===== config.mk =====
export PLATFORM = asap7
export DESIGN_NAME = my_reduce_tree
export DESIGN_NICKNAME = d
export VERILOG_FILES = /design/src/rtl/my_reduce_tree_pkg.sv /design/src/rtl/my_reduce_tree_stage.sv /design/src/rtl/my_reduce_tree.sv
export SDC_FILE = /design/constraint.sdc
export NUM_CORES = 1
export LEC_CHECK = 0
export BUFFER_PORTS_ARGS = -buffer_cell BUFx2_ASAP7_75t_R
export CORE_UTILIZATION = 55
export CORNER = TC
export DETAILED_ROUTE_END_ITERATION = 16
export PLACE_DENSITY = 0.78
export SETUP_SLACK_MARGIN = 15.0
export SLEW_MARGIN = 20
export SYNTH_ARGS = -nofsm -noshare
export SYNTH_HDL_FRONTEND = slang
export SYNTH_SLANG_ARGS = --single-unit

===== constraint.sdc =====
# times in ps, capacitances in fF
create_clock -name clk -period 310 [get_ports clk]
set_input_delay 0 -clock clk [delete_from_list [all_inputs] [get_ports clk]]
set_output_delay 0 -clock clk [all_outputs]
set_load 0.5 [all_outputs]

===== src/rtl/my_reduce_tree_pkg.sv =====
// Shared types and helpers for the pipelined reduction tree: operator encoding,
// identity values, the 2-input reduction cell and stage-count arithmetic.
package my_reduce_pkg;

   typedef enum logic [1:0] {
      OP_OR  = 2'd0,
      OP_AND = 2'd1,
      OP_XOR = 2'd2,
      OP_NOR = 2'd3
   } op_e;

   typedef enum logic {
      ACC_IDLE = 1'b0,
      ACC_RUN  = 1'b1
   } acc_state_e;

   function automatic logic identity(op_e op);
      return (op == OP_AND);
   endfunction

   // NOR reduces as OR; the inversion is applied once at the output.
   function automatic logic reduce2(op_e op, logic a, logic b);
      case (op)
         OP_AND:  return a & b;
         OP_XOR:  return a ^ b;
         default: return a | b;
      endcase
   endfunction

   function automatic int num_stages(int width, int levels_per_stage);
      int depth;
      depth = 0;
      for (int w = width; w > 1; w = w / 2) depth++;
      return (depth + levels_per_stage - 1) / levels_per_stage;
   endfunction

endpackage


===== src/rtl/my_reduce_tree_stage.sv =====
// One pipeline stage of the reduction tree: LEVELS combinational 2-input levels
// followed by an enable-gated register for partial results, valid and op.
module my_reduce_stage
   import my_reduce_pkg::*;
#(
   parameter int IN_W   = 16,
   parameter int LEVELS = 1
) (
   input  logic                       clk,
   input  logic                       reset,
   input  logic                       en,
   input  logic                       in_valid,
   input  logic [1:0]                 in_op,
   input  logic [IN_W-1:0]            in_vec,
   output logic                       out_valid,
   output logic [1:0]                 out_op,
   output logic [(IN_W>>LEVELS)-1:0]  out_vec
);

   localparam int OUT_W = IN_W >> LEVELS;

   op_e op;
   assign op = op_e'(in_op);

   // Each level halves the vector; level l holds IN_W>>l partial results.
   for (genvar l = 0; l <= LEVELS; l++) begin : g_lvl
      logic [(IN_W>>l)-1:0] v;
      if (l == 0) begin : g_leaf
         assign v = in_vec;
      end else begin : g_node
         for (genvar i = 0; i < (IN_W >> l); i++) begin : g_bit
            assign v[i] = reduce2(op, g_lvl[l-1].v[2*i], g_lvl[l-1].v[2*i+1]);
         end
      end
   end

   logic             valid_q, valid_d;
   logic [1:0]       op_q,    op_d;
   logic [OUT_W-1:0] vec_q,   vec_d;

   always_comb begin
      valid_d = valid_q;
      op_d    = op_q;
      vec_d   = vec_q;
      if (en) begin
         valid_d = in_valid;
         op_d    = in_op;
         vec_d   = g_lvl[LEVELS].v;
      end
   end

   // NOTE: sequential state uses non-blocking assignments only; the data
   // registers are reset too so a post-reset output never shows stale bits.
   always_ff @(posedge clk) begin
      if (reset) begin
         valid_q <= 1'b0;
         op_q    <= 2'd0;
         vec_q   <= '0;
      end else begin
         valid_q <= valid_d;
         op_q    <= op_d;
         vec_q   <= vec_d;
      end
   end

   assign out_valid = valid_q;
   assign out_op    = op_q;
   assign out_vec   = vec_q;

endmodule


===== src/rtl/my_reduce_tree.sv =====
// Pipelined WIDTH-to-1 reduction (OR/AND/XOR/NOR) with valid/ready handshake.
// Define MY_REDUCE_ACCUM_EN to add in_last and fold multi-beat bursts into one result.
module my_reduce_tree
   import my_reduce_pkg::*;
#(
   parameter int WIDTH            = 16,
   parameter int LEVELS_PER_STAGE = 1
) (
   input  logic             clk,
   input  logic             reset,
   input  logic             in_valid,
   output logic             in_ready,
   input  logic [WIDTH-1:0] in_data,
   input  logic [1:0]       in_op,
`ifdef MY_REDUCE_ACCUM_EN
   input  logic             in_last,
`endif
   output logic             out_valid,
   input  logic             out_ready,
   output logic             out_data
);

   localparam int K = LEVELS_PER_STAGE;
   localparam int D = $clog2(WIDTH);
   localparam int S = num_stages(WIDTH, K);

   logic adv;
   logic out_valid_q, out_valid_d;
   logic out_data_q,  out_data_d;
   logic [1:0] op_in;

   // A single global advance: the whole pipe moves or the whole pipe holds.
   assign adv      = !out_valid_q | out_ready;
   assign in_ready = adv;

   for (genvar s = 0; s < S; s++) begin : g_stage
      localparam int LV = (s == S - 1) ? D - K * (S - 1) : K;
      localparam int IW = WIDTH >> (K * s);
      logic                  v;
      logic [1:0]            op;
      logic [(IW>>LV)-1:0]   vec;
      if (s == 0) begin : g_first
         my_reduce_stage #(.IN_W(IW), .LEVELS(LV)) u_stage (
            .clk       (clk),
            .reset     (reset),
            .en        (adv),
            .in_valid  (in_valid),
            .in_op     (op_in),
            .in_vec    (in_data),
            .out_valid (v),
            .out_op    (op),
            .out_vec   (vec)
         );
      end else begin : g_next
         my_reduce_stage #(.IN_W(IW), .LEVELS(LV)) u_stage (
            .clk       (clk),
            .reset     (reset),
            .en        (adv),
            .in_valid  (g_stage[s-1].v),
            .in_op     (g_stage[s-1].op),
            .in_vec    (g_stage[s-1].vec),
            .out_valid (v),
            .out_op    (op),
            .out_vec   (vec)
         );
      end
   end

   logic tree_valid;
   logic tree_res;
   op_e  tree_op;

   assign tree_valid = g_stage[S-1].v;
   assign tree_res   = g_stage[S-1].vec;
   assign tree_op    = op_e'(g_stage[S-1].op);

`ifdef MY_REDUCE_ACCUM_EN

   // Input side: the first beat of a burst fixes the op for every later beat,
   // so the tree already reduces middle beats with the burst's operator.
   logic       in_burst_q, in_burst_d;
   logic [1:0] burst_op_q, burst_op_d;
   logic [S-1:0] last_q, last_d;

   assign op_in = in_burst_q ? burst_op_q : in_op;

   always_comb begin
      in_burst_d = in_burst_q;
      burst_op_d = burst_op_q;
      last_d     = last_q;
      if (adv) begin
         last_d[0] = in_last;
         for (int s = 1; s < S; s++) last_d[s] = last_q[s-1];
         if (in_valid) begin
            in_burst_d = !in_last;
            burst_op_d = op_in;
         end
      end
   end

   acc_state_e state_q,  state_d;
   op_e        acc_op_q, acc_op_d;
   logic       acc_q,    acc_d;
   op_e        cur_op;
   logic       merged;

   assign cur_op = (state_q == ACC_IDLE) ? tree_op : acc_op_q;
   assign merged = (state_q == ACC_IDLE) ? tree_res : reduce2(acc_op_q, acc_q, tree_res);

   always_comb begin
      state_d     = state_q;
      acc_op_d    = acc_op_q;
      acc_d       = acc_q;
      out_valid_d = out_valid_q;
      out_data_d  = out_data_q;
      if (adv) begin
         out_valid_d = 1'b0;
         if (tree_valid) begin
            if (last_q[S-1]) begin
               out_valid_d = 1'b1;
               out_data_d  = (cur_op == OP_NOR) ? ~merged : merged;
               acc_d       = identity(cur_op);
               state_d     = ACC_IDLE;
            end else begin
               acc_d       = merged;
               acc_op_d    = cur_op;
               state_d     = ACC_RUN;
            end
         end
      end
   end

   always_ff @(posedge clk) begin
      if (reset) begin
         in_burst_q <= 1'b0;
         burst_op_q <= 2'd0;
         last_q     <= '0;
         state_q    <= ACC_IDLE;
         acc_op_q   <= OP_OR;
         acc_q      <= identity(OP_OR);
      end else begin
         in_burst_q <= in_burst_d;
         burst_op_q <= burst_op_d;
         last_q     <= last_d;
         state_q    <= state_d;
         acc_op_q   <= acc_op_d;
         acc_q      <= acc_d;
      end
   end

`else

   assign op_in = in_op;

   always_comb begin
      out_valid_d = out_valid_q;
      out_data_d  = out_data_q;
      if (adv) begin
         out_valid_d = tree_valid;
         if (tree_valid) out_data_d = (tree_op == OP_NOR) ? ~tree_res : tree_res;
      end
   end

`endif

   always_ff @(posedge clk) begin
      if (reset) begin
         out_valid_q <= 1'b0;
         out_data_q  <= 1'b0;
      end else begin
         out_valid_q <= out_valid_d;
         out_data_q  <= out_data_d;
      end
   end

   assign out_valid = out_valid_q;
   assign out_data  = out_data_q;

endmodule


==> reports/metrics.yaml, run 1 <==
cts-root-buf: "BUFx2_ASAP7_75t_R"
hold_start: "in_data[5]"
effective_utilization_at_floorplan_pct: 57.2
vias_in_the_first_global_route: 1643
grt.total_usage_pct: 7.64
critical_path_buf_inv_count: 2
p_leak_nw: 22.0
core_area_um2: 39.2
crit_type: "register to register"
ys_seq_elements: 29
postSynthNetCount: 194
setup_tns_ps: 0
cts_max_path_buffers: 2
syn-cell-area_um2: 22.5
clock_tree_from_tritoncts: "done"
grt_first_pass_wirelength_um: 677
result_of_the_run: "completed"
comb_power_share_pct: 19.1
slew_headroom_pct: 61.4
netSwitchingFraction_pct: 26.8
num_vias: 1704
timing.final.ws_setup_ps: 80.1
power.density_cell_area_mw_per_mm2: 8780
synth_compound_gate_area_share_pct: 36.0
global_route.overflow_total: 0
drt-vias-per-instance: 6.60
rr_worst_depth: 6
synth_cell_types: 29
regToRegEndpoint: "g_stage[3].g_next.u_stage.out_vec"
final_nets: 233
synth-xor-area-share_pct: 0
end_kind: "register"
cts_setup_buffers: 0
tightestPinTransition_ps: 124
drt_first_pass_iters: 2
critical_path.startpoint_type: "register"
final_cell_mix: "BUFx2_ASAP7_75t_R (46), DFFHQNx1_ASAP7_75t_R (29), OA211x2_ASAP7_75t_R (25), INVx1_ASAP7_75t_R (22), NAND2x1_ASAP7_75t_R (19)"
cts_inserted_buffers: 5
syn_inst: 172
numClockSinks: 29
worst_path_max_delay_cell: "DFFHQNx1_ASAP7_75t_R"
post_route_cells_drive_above_1_share_pct: 45.3
detailedRoute.firstIterationViolations: 63
critical_path.reg2reg.startpoint: "out_valid"
io_pins: 25
largest_family_of_logic_cells_by_synthesized_area: "compound AO/OA/AOI/OAI gates"
final_report_hold_violation_count: 0
min_delay_worst_endpoint: "g_stage[0].g_first.u_stage.out_vec[2]"
reg2reg_slack_ps: 80
achievable-frequency_mhz: 4350
simple_gate_area_share_of_the_yosys_netlist_pct: 17.3
cp_top_family: "flip-flops"
critPathRequiredTime_ps: 350
worst_clock_skew_ps: 3.82
slew_viol_final: 0
layout_min_cycle_time_ps: 230
period_share_pct: 74.2
wl_per_cell_um: 1.53
synth_fa_ha_area_share_pct: 0
syn_avg_cell_area_um2: 0.131
htree_levels: 2
clkTransAtPathRegs_ps: 26
p_switching_uw: 62.3
globalplace.congestion: 0.475
remaining_drc_errors: 0
finalSetupViolations: 0
antenna_cells_inserted: 0
syn2layout_area_growth_pct: 17.7
timing.critical_path.slowest_cell_delay_ps: 64
io_buffer_count: 24
hold_class: "primary input to register"
max-cap-violations: 0
critPathMaxFanout: 13
vdd_ir_drop_max_mv: 2.58
grt_start_max_net_pins: 23
die_width_um: 8.39
finalWirelength_um: 396
layout.cells.most_common: "BUFx2_ASAP7_75t_R"
p_clk_share_pct: 26.1
area_enclosed_by_the_die_boundary_um2: 70.4
yosys_warnings: 1
crit_chain: "NOR2x1 > BUFx3 > AO21x1 > OA33x2 > NOR2x1 > BUFx2"
worst_skew_pair.late_latency_ps: 48
worstPathArrival_ps: 270
antenna_violating_nets_post_route: 0
post_synthesis_sequential_area_ratio_pct: 37.7
rsz0062_at_grt: "false"
post_place_setup_slack_ps: 96.8
fp.dieH_um: 8.39
hpwlAfterDp_um: 301
row_count: 23
internal-power_uw: 170
sequential_power_share_pct: 54.8
timing.critical_path.mode_cell: "NOR2x1_ASAP7_75t_R"
hold-path-cell-count: 3
-- sequential cells by signal (all words and copies together), names as in the netlist --
register and cells:
out_data 1, g_stage.g_next.u_stage.out_op 6, g_stage.g_next.u_stage.out_vec 7, out_valid 1, g_stage.g_first.u_stage.out_vec 8, g_stage.g_first.u_stage.out_op 2, g_stage.g_first.u_stage.out_valid 1, g_stage.g_next.u_stage.out_valid 3
-- what timing repair did --
item | CTS | global route
gates resized for setup | 0 | 0
hold buffers | 14 | 0
endpoints found under the hold margin | 7 | 0
-- cell usage after synthesis (all sizes together) --
cell | instances | area [µm²]
AO221 | 1 | 0.146
AND2 | 4 | 0.350
OR2 | 1 | 0.0875
BUF | 8 | 0.904
AO32 | 6 | 0.700
AOI22 | 7 | 1.02
OA22 | 6 | 0.875
DFFHQN | 29 | 8.46
OA21 | 7 | 0.714
AND4 | 4 | 0.437
OR3 | 1 | 0.0875
OA33 | 1 | 0.146
INV | 24 | 1.12
AO22 | 1 | 0.131
OA211 | 25 | 2.92
NOR2 | 9 | 0.787
OR4 | 3 | 0.306
OAI21 | 5 | 0.583
AOI21 | 2 | 0.233
NAND2 | 19 | 1.66
AND3 | 2 | 0.175
AO21 | 7 | 0.612
-- worst reg2reg max path, delay by kind of cell (launching register included) --
kind                   cells  stage delay (ps)
AO/OA/AOI/OAI              2               64
buffers and inverters      2               55
flip-flops                 1               64
AND/OR/NAND/NOR            2               39
-- worst max path at each step --
stage / startpoint / to / slack (ps) / cells after the start
4_1_cts: out_valid / g_stage[3].g_next.u_stage.out_vec / 84 / 6
2_1_floorplan: out_valid / g_stage[0].g_first.u_stage.out_vec[7] / 121 / 4
3_5_place_dp: out_valid / g_stage[3].g_next.u_stage.out_vec / 97 / 5
6_report: out_valid / g_stage[3].g_next.u_stage.out_vec / 80 / 6
3_3_place_gp: out_valid / g_stage[3].g_next.u_stage.out_vec / 102 / 5
5_1_grt: out_valid / g_stage[3].g_next.u_stage.out_vec / 75 / 6
-- cells by family (layout without fill, tap and decap cells) --
family | Yosys count | in the layout
buf+inv | 32 | 72
flops | 29 | 29
compound gates | 68 | 68
simple gates | 43 | 43
-- power groups by stage --
| stage | logic [mW] | registers (mW) | clock network [mW] |
|---|---|---|---|
| after floorplan | 0.0322 | 0.131 | 0 |
| after CTS | 0.0441 | 0.127 | 0.0611 |
| after detailed placement | 0.0405 | 0.132 | 0 |
| final | 0.0442 | 0.127 | 0.0606 |
| after global routing | 0.0464 | 0.128 | 0.0657 |
| after global placement | 0.0395 | 0.131 | 0 |
-- cell type report --
class,count,area [µm²]
Clock buffer,8,0.583
Fill cell,213,12.8
Inverter,24,1.12
Multi-Input combinational cell,111,12.0
Sequential cell,29,8.46
Tap cell,46,1.34
Timing Repair Buffer,40,2.95
-- metal layers --
layer / wire, µm / track usage [%] / vias to the layer above
M1: - / - / 702
M2: 146 / 15.1 / 919
M3: 206 / 16.2 / 66
M4: 30 / 3.12 / 17
M5: 12 / 2.84 / 0
M6: 0 / 0 / 0
M7: 0 / 0 / -
-- stage by stage --
step	instance area, µm²	hold WS [ps]	std cells	util (%)	total power [mW]
after floorplan	22.5	-2.85	172	-	0.163
after global placement	24.8	23.8	236	63.2	0.171
after detailed placement	24.8	23.5	236	63.2	0.172
after CTS	26.4	5.00	258	67.3	0.232
after global routing	26.4	2.54	258	67.3	0.240
final	26.4	6.50	258	67.3	0.232
Power figures use the tool's default switching activity.
==> run 2: changes to the inputs <==
--- a/config.mk
+++ b/config.mk
@@ -6,10 +6,10 @@
 export NUM_CORES = 1
 export LEC_CHECK = 0
 export BUFFER_PORTS_ARGS = -buffer_cell BUFx2_ASAP7_75t_R
-export CORE_UTILIZATION = 55
+export CORE_UTILIZATION = 51
 export CORNER = TC
 export DETAILED_ROUTE_END_ITERATION = 16
-export PLACE_DENSITY = 0.78
+export PLACE_DENSITY = 0.77
 export SETUP_SLACK_MARGIN = 15.0
 export SLEW_MARGIN = 20
 export SYNTH_ARGS = -nofsm -noshare
==> constraint.sdc (replaced) <==
# times in ps, capacitances in fF
create_clock -name clk -period 205 [get_ports clk]
set_input_delay 0 -clock clk [delete_from_list [all_inputs] [get_ports clk]]
set_output_delay 0 -clock clk [all_outputs]
set_load 0.5 [all_outputs]
==> run 2 against run 1 <==
Effect of this change: clock skew rose by 0.97 ps; first-iteration DRC count down 35%; highest routed layer unchanged; wire length up 4.3%; count of clock-buffer cells in the layout stayed put; cell count up 3.9%; hold slack lost 2.9 ps; sequential power rose by 51%; via count increased by 1.9%; clock power rose by 98%; largest power group unchanged.
==> reports/metrics.yaml, run 2 (same netlist as run 1, synthesis figures left out) <==
io_buffer_count: 24  # unchanged
layout_min_cycle_time_ps: 183  # -46.9 ps
cts-root-buf: "BUFx2_ASAP7_75t_R"
critPathMaxFanout: 3  # -10
result_of_the_run: "completed"
io_pins: 25  # unchanged
worst_clock_skew_ps: 4.79  # +0.973 ps
antenna_cells_inserted: 0  # unchanged
die_width_um: 8.64  # +2.9%
slew_viol_final: 0  # unchanged
hold_class: "primary input to register"
hold_start: "in_data[12]"
rsz0062_at_grt: "false"
final_core_util_pct: 64.4  # -3.0 points
drt-vias-per-instance: 6.48  # -1.9%
num_vias: 1737  # +1.9%
vdd_ir_drop_max_mv: 2.66  # +3.3%
final_nets: 241  # +3.4%
antenna_violating_nets_post_route: 0  # unchanged
effective_utilization_at_floorplan_pct: 52.6  # -4.6 points
layout.filler_cells: 219  # +2.8%
remaining_drc_errors: 0  # unchanged
numClockSinks: 29  # unchanged
worst_skew_pair.late_latency_ps: 50  # +2 ps
tightestPinTransition_ps: 60.7  # -62.9 ps
area_enclosed_by_the_die_boundary_um2: 74.6  # +6.0%
cts_inserted_buffers: 5  # unchanged
reg2reg_slack_ps: 22  # -58 ps
grt.total_usage_pct: 7.20  # -0.44 points
clock_tree_from_tritoncts: "done"
syn2layout_area_growth_pct: 22.4
crit_type: "register to register"
p_leak_nw: 23.7  # +7.8%
wl_per_cell_um: 1.54  # +0.40%
post_place_setup_slack_ps: 5.14  # -91.7 ps
period_share_pct: 89.2  # +15 points
globalplace.congestion: 0.497  # +4.7%
max-cap-violations: 0  # unchanged
clkTransAtPathRegs_ps: 29  # +3 ps
critical_path.startpoint: "g_stage[2].g_next.u_stage.out_op[0]"
htree_levels: 2  # unchanged
detailedRoute.firstIterationViolations: 41  # -35%
largest_reg_flops: 8  # unchanged
setup_tns_ps: 0  # unchanged
global_route.overflow_total: 0  # unchanged
achievable-frequency_mhz: 5470  # +26%
row_count: 24  # +4.3%
critical_path.reg2reg.startpoint: "g_stage[2].g_next.u_stage.out_op[0]"
critPathRequiredTime_ps: 242  # -109 ps
post_route_cells_drive_above_1_share_pct: 47.7  # +2.4 points
grt_first_pass_wirelength_um: 715  # +5.6%
finalSetupViolations: 0  # unchanged
end_kind: "register"
final_report_hold_violation_count: 0  # unchanged
power.density_cell_area_mw_per_mm2: 13900  # +58%
final_cell_mix: "BUFx2_ASAP7_75t_R (44), DFFHQNx1_ASAP7_75t_R (29), OA211x2_ASAP7_75t_R (25), INVx1_ASAP7_75t_R (22), NAND2x1_ASAP7_75t_R (19)"
core_area_um2: 42.7  # +8.8%
finalWirelength_um: 413  # +4.3%
worstPathArrival_ps: 220  # -51 ps
critical_path.startpoint_type: "register"
slew_headroom_pct: 81.0  # +20 points
fp.dieH_um: 8.64  # +2.9%
cts_max_path_buffers: 2  # unchanged
timing.final.ws_setup_ps: 22.1  # -58.1 ps
vias_in_the_first_global_route: 1721  # +4.7%
layout.cells.most_common: "BUFx2_ASAP7_75t_R"
grt_start_max_net_pins: 19  # -17%
drt_first_pass_iters: 4  # +2
hpwlAfterDp_um: 306  # +1.8%
## run 2: cell types whose count changed in the layout (fill, tap and decap cells not counted), sizes merged
cell / delta
BUF: +8
## run 2: area by class of cell
| cell class | instances | area [µm²] | area share [%] |
|---|---|---|---|
| Multi-Input combinational cell | 111 | 12.0 | 43.8 |
| Sequential cell | 29 | 8.46 | 30.8 |
| Timing Repair Buffer | 48 | 3.66 | 13.3 |
| Tap cell | 48 | 1.40 | 5.09 |
| Inverter | 24 | 1.14 | 4.14 |
| Clock buffer | 8 | 0.802 | 2.92 |
## run 2: path summary, 6_finish.rpt
kind                                                end  cells past startpoint
setup / recovery      g_stage[3].g_next.u_stage.out_vec                      4
hold / removal    g_stage[0].g_first.u_stage.out_vec[6]                      3
setup reg to reg      g_stage[3].g_next.u_stage.out_vec                      4
hold reg to reg    g_stage[1].g_next.u_stage.out_vec[0]                      2
## run 2: routing by layer
metal	part of all wire (%)	up-vias	routed length [µm]	GRT usage (%)
M1	-	718	-	-
M2	35	930	145	14.3
M3	53	73	219	14.9
M4	8.2	16	34	2.89
M5	3.1	0	13	2.79
M6	0	0	0	0
M7	0	-	0	0
## run 2: through the flow
step / power, mW / instances / cell area (µm²) / hold WS (ps)
floorplan: 0.246 / 172 / 22.5 / -2.85
global placement: 0.260 / 241 / 25.1 / 24.5
detailed placement: 0.262 / 241 / 25.1 / 24.7
CTS: 0.382 / 267 / 27.4 / 2.50
global route: 0.392 / 268 / 27.5 / 1.40
finish: 0.382 / 268 / 27.5 / 3.60
## run 2: critical path, stage by stage, from the launching register on
cell and delay [ps]:
DFFHQNx1_ASAP7_75t_R 66, INVx1_ASAP7_75t_R 15, OA211x2_ASAP7_75t_R 39, OA33x2_ASAP7_75t_R 38, NOR2x1_ASAP7_75t_R 11
## run 2: timing repair
item	in CTS	in global routing
resized for setup	2	1
endpoints found under the setup margin	15	24
setup buffers	3	1
hold endpoints to repair	7	0
hold buffers	15	0
pin swaps	0	1
## run 2: power breakdown
part / internal (mW) / switching, mW / leakage [nW]
sequential: 0.180 / 0.0118 / 6.52
clock: 0.0626 / 0.0577 / 0.921
combinational: 0.0386 / 0.0305 / 16.3
total: 0.281 / 0.100 / 23.7
==> run 3: changes to the inputs <==
--- a/config.mk
+++ b/config.mk
@@ -6,7 +6,7 @@
 export NUM_CORES = 1
 export LEC_CHECK = 0
 export BUFFER_PORTS_ARGS = -buffer_cell BUFx2_ASAP7_75t_R
-export CORE_UTILIZATION = 51
+export CORE_UTILIZATION = 52
 export CORNER = TC
 export DETAILED_ROUTE_END_ITERATION = 16
 export PLACE_DENSITY = 0.77
@@ -14,4 +14,6 @@
 export SLEW_MARGIN = 20
 export SYNTH_ARGS = -nofsm -noshare
 export SYNTH_HDL_FRONTEND = slang
+export SYNTH_HIERARCHICAL = 1
+export SYNTH_MINIMUM_KEEP_SIZE = 0
 export SYNTH_SLANG_ARGS = --single-unit
==> run 3 against run 2 <==
Effect of this change: power fell by 0.35%; cell count is 10% higher; wire length is 7.0% lower; synthesized cell count grew 15%; clock skew rose by 0.79 ps; sequential cell count unchanged; global-route usage decreased by 0.82 points; die area rose by 5.4%; register-to-register slack got worse by 12 ps; synthesized area up 9.2%; via count increased by 0.63%; critical endpoint is now g_stage[3].g_next.u_stage/out_vec; highest routed layer unchanged.
==> reports/metrics.yaml, run 3 <==
result_of_the_run: "completed"
tightestPinTransition_ps: 94.6  # +34.0 ps
synthDominantAreaCellType: "DFFHQNx1_ASAP7_75t_R"
whs_ps: 1.06  # -2.54 ps
final_nets: 266  # +10%
effective_utilization_at_floorplan_pct: 53.4  # +0.80 points
drt-vias-per-instance: 5.93  # -8.6%
vdd_ir_drop_max_mv: 3.25  # +22%
drt_first_pass_iters: 2  # -2
final_report_hold_violation_count: 0  # unchanged
io_buffer_count: 24  # unchanged
row_count: 25  # +4.2%
hold_class: "primary input to register"
critPathRequiredTime_ps: 244  # +2 ps
antenna_cells_inserted: 0  # unchanged
cts_max_path_buffers: 2  # unchanged
clock_tree_from_tritoncts: "done"
synth_top_area_share_pct: 34.5  # -3.2 points
critPathMaxFanout: 6  # +3
final_cell_count_no_fill: 295  # +10%
wl_per_cell_um: 1.30  # -16%
synth_top_cells_by_area: "DFFHQNx1_ASAP7_75t_R (34%), OA211x2_ASAP7_75t_R (13%), NAND3x1_ASAP7_75t_R (9.8%)"
vias_in_the_first_global_route: 1623  # -5.7%
worst_clock_skew_ps: 5.58  # +0.790 ps
globalplace.congestion: 0.521  # +4.7%
grt_start_max_net_pins: 21  # +2
post_route_cells_drive_above_1_share_pct: 44.9  # -2.8 points
finalSetupViolations: 0  # unchanged
synthArstFlopShare_pct: 0  # unchanged
syn_inst: 198  # +15%
period_share_pct: 95.0  # +5.7 points
clkTransAtPathRegs_ps: 32  # +3 ps
power.density_cell_area_mw_per_mm2: 12800  # -7.7%
layout.cells.most_common: "INVx1_ASAP7_75t_R"
core_area_um2: 45.9  # +7.6%
ys_seq_elements: 29  # unchanged
syn-cell-area_um2: 24.5  # +9.2%
crit_type: "register to register"
final_area_um2: 29.7  # +8.0%
largest_reg_flops: 8  # unchanged
synthFlopType: "DFFHQNx1_ASAP7_75t_R"
achievable-frequency_mhz: 5140  # -6.0%
antenna_violating_nets_post_route: 0  # unchanged
hpwlAfterDp_um: 265  # -13%
finalWirelength_um: 384  # -7.0%
synth_cell_types: 20  # -31%
htree_levels: 2  # unchanged
final_cell_mix: "INVx1_ASAP7_75t_R (46), BUFx2_ASAP7_75t_R (44), DFFHQNx1_ASAP7_75t_R (29), OA211x2_ASAP7_75t_R (28), OR3x1_ASAP7_75t_R (17)"
slew_headroom_pct: 70.4  # -11 points
fp.dieH_um: 8.87  # +2.7%
p_leak_nw: 26.0  # +9.4%
die_width_um: 8.87  # +2.7%
syn2layout_area_growth_pct: 21.0
totalPowerFinal_uw: 380  # -0.35%
final_core_util_pct: 64.6  # +0.22 points
critical_path.startpoint_type: "register"
rsz0062_at_grt: "true"
area_enclosed_by_the_die_boundary_um2: 78.6  # +5.4%
layout_min_cycle_time_ps: 195  # +11.8 ps
slew_viol_final: 0  # unchanged
setup_tns_ps: 0  # unchanged
io_pins: 25  # unchanged
global_route.overflow_total: 0  # unchanged
syn_avg_cell_area_um2: 0.124  # -5.1%
grt.total_usage_pct: 6.38  # -0.82 points
reg2reg_slack_ps: 10  # -12 ps
timing.final.ws_setup_ps: 10.3  # -11.8 ps
grt_first_pass_wirelength_um: 647  # -9.5%
numPlacedInstances: 267  # +11%
numClockSinks: 29  # unchanged
end_kind: "register"
post_synth_most_frequent_cells: "INVx1_ASAP7_75t_R (46), DFFHQNx1_ASAP7_75t_R (29), OA211x2_ASAP7_75t_R (28)"
remaining_drc_errors: 0  # unchanged
num_vias: 1748  # +0.63%
worst_skew_pair.late_latency_ps: 51  # about the same
post_synthesis_sequential_area_ratio_pct: 34.5  # -3.2 points
worstPathArrival_ps: 233  # +14 ps
cts_inserted_buffers: 5  # unchanged
yosys_warnings: 36  # +35
max-cap-violations: 0  # unchanged
postSynthNetCount: 220  # +13%
placement.cell_area_um2: 26.9  # +6.8%
synth.most_common_cell: "INVx1_ASAP7_75t_R"
cts-root-buf: "BUFx2_ASAP7_75t_R"
detailedRoute.firstIterationViolations: 20  # -51%
post_place_setup_slack_ps: 5.81  # +0.671 ps
==> run 3: cells by family after synthesis <==
kind of cell | after synthesis | share of synthesized area, %
simple gates | 65 | 27.6
buf+inv | 58 | 14.8
compound gates | 46 | 23.1
flops | 29 | 34.5
==> run 3: worst paths after layout <==
kind	startpoint	endpoint	cells past startpoint
worst min-delay path	reset	out_valid	4
worst max register to register	out_valid	g_stage[3].g_next.u_stage/out_vec	5
worst min register to register	out_data	out_data	1
worst max-delay path	out_valid	g_stage[3].g_next.u_stage/out_vec	5
==> run 3: power by group <==
group | internal, mW | switching [mW]
registers | 0.180 | 0.00349
logic | 0.0383 | 0.0363
clock network | 0.0628 | 0.0593
total | 0.281 | 0.0990
==> run 3: critical path: stages, from the launching register on <==
cell                  delay (ps)
DFFHQNx1_ASAP7_75t_R          57
OR2x2_ASAP7_75t_R             34
BUFx3_ASAP7_75t_R             27
OR3x1_ASAP7_75t_R             30
INVx1_ASAP7_75t_R             10
AO31x2_ASAP7_75t_R            23
==> run 3: cell type report <==
| class | count | area, µm² |
|---|---|---|
| multi-input combinational | 111 | 12.7 |
| fill | 250 | 16.3 |
| clock buffer | 8 | 0.802 |
| tap | 50 | 1.46 |
| timing repair buffer | 49 | 4.08 |
| inverter | 48 | 2.14 |
| sequential | 29 | 8.46 |
==> run 3: per-layer routing <==
layer / up-vias / wire [µm] / GRT usage, %
M4: 11 / 30 / 2.91
M2: 908 / 147 / 12.5
M6: 0 / 0 / 0
M1: 763 / - / -
M7: - / 0 / 0
M3: 66 / 191 / 13.0
M5: 0 / 14 / 2.71
==> run 3: repair_timing <==
| item | 4_1_cts | 5_1_grt |
|---|---|---|
| setup endpoints to repair | 12 | 21 |
| pin swaps | 0 | 4 |
| resized for setup | 2 | 6 |
| cloned | 0 | 2 |
| hold endpoints to repair | 12 | 4 |
| hold buffers | 10 | 5 |
| setup buffers | 2 | 1 |
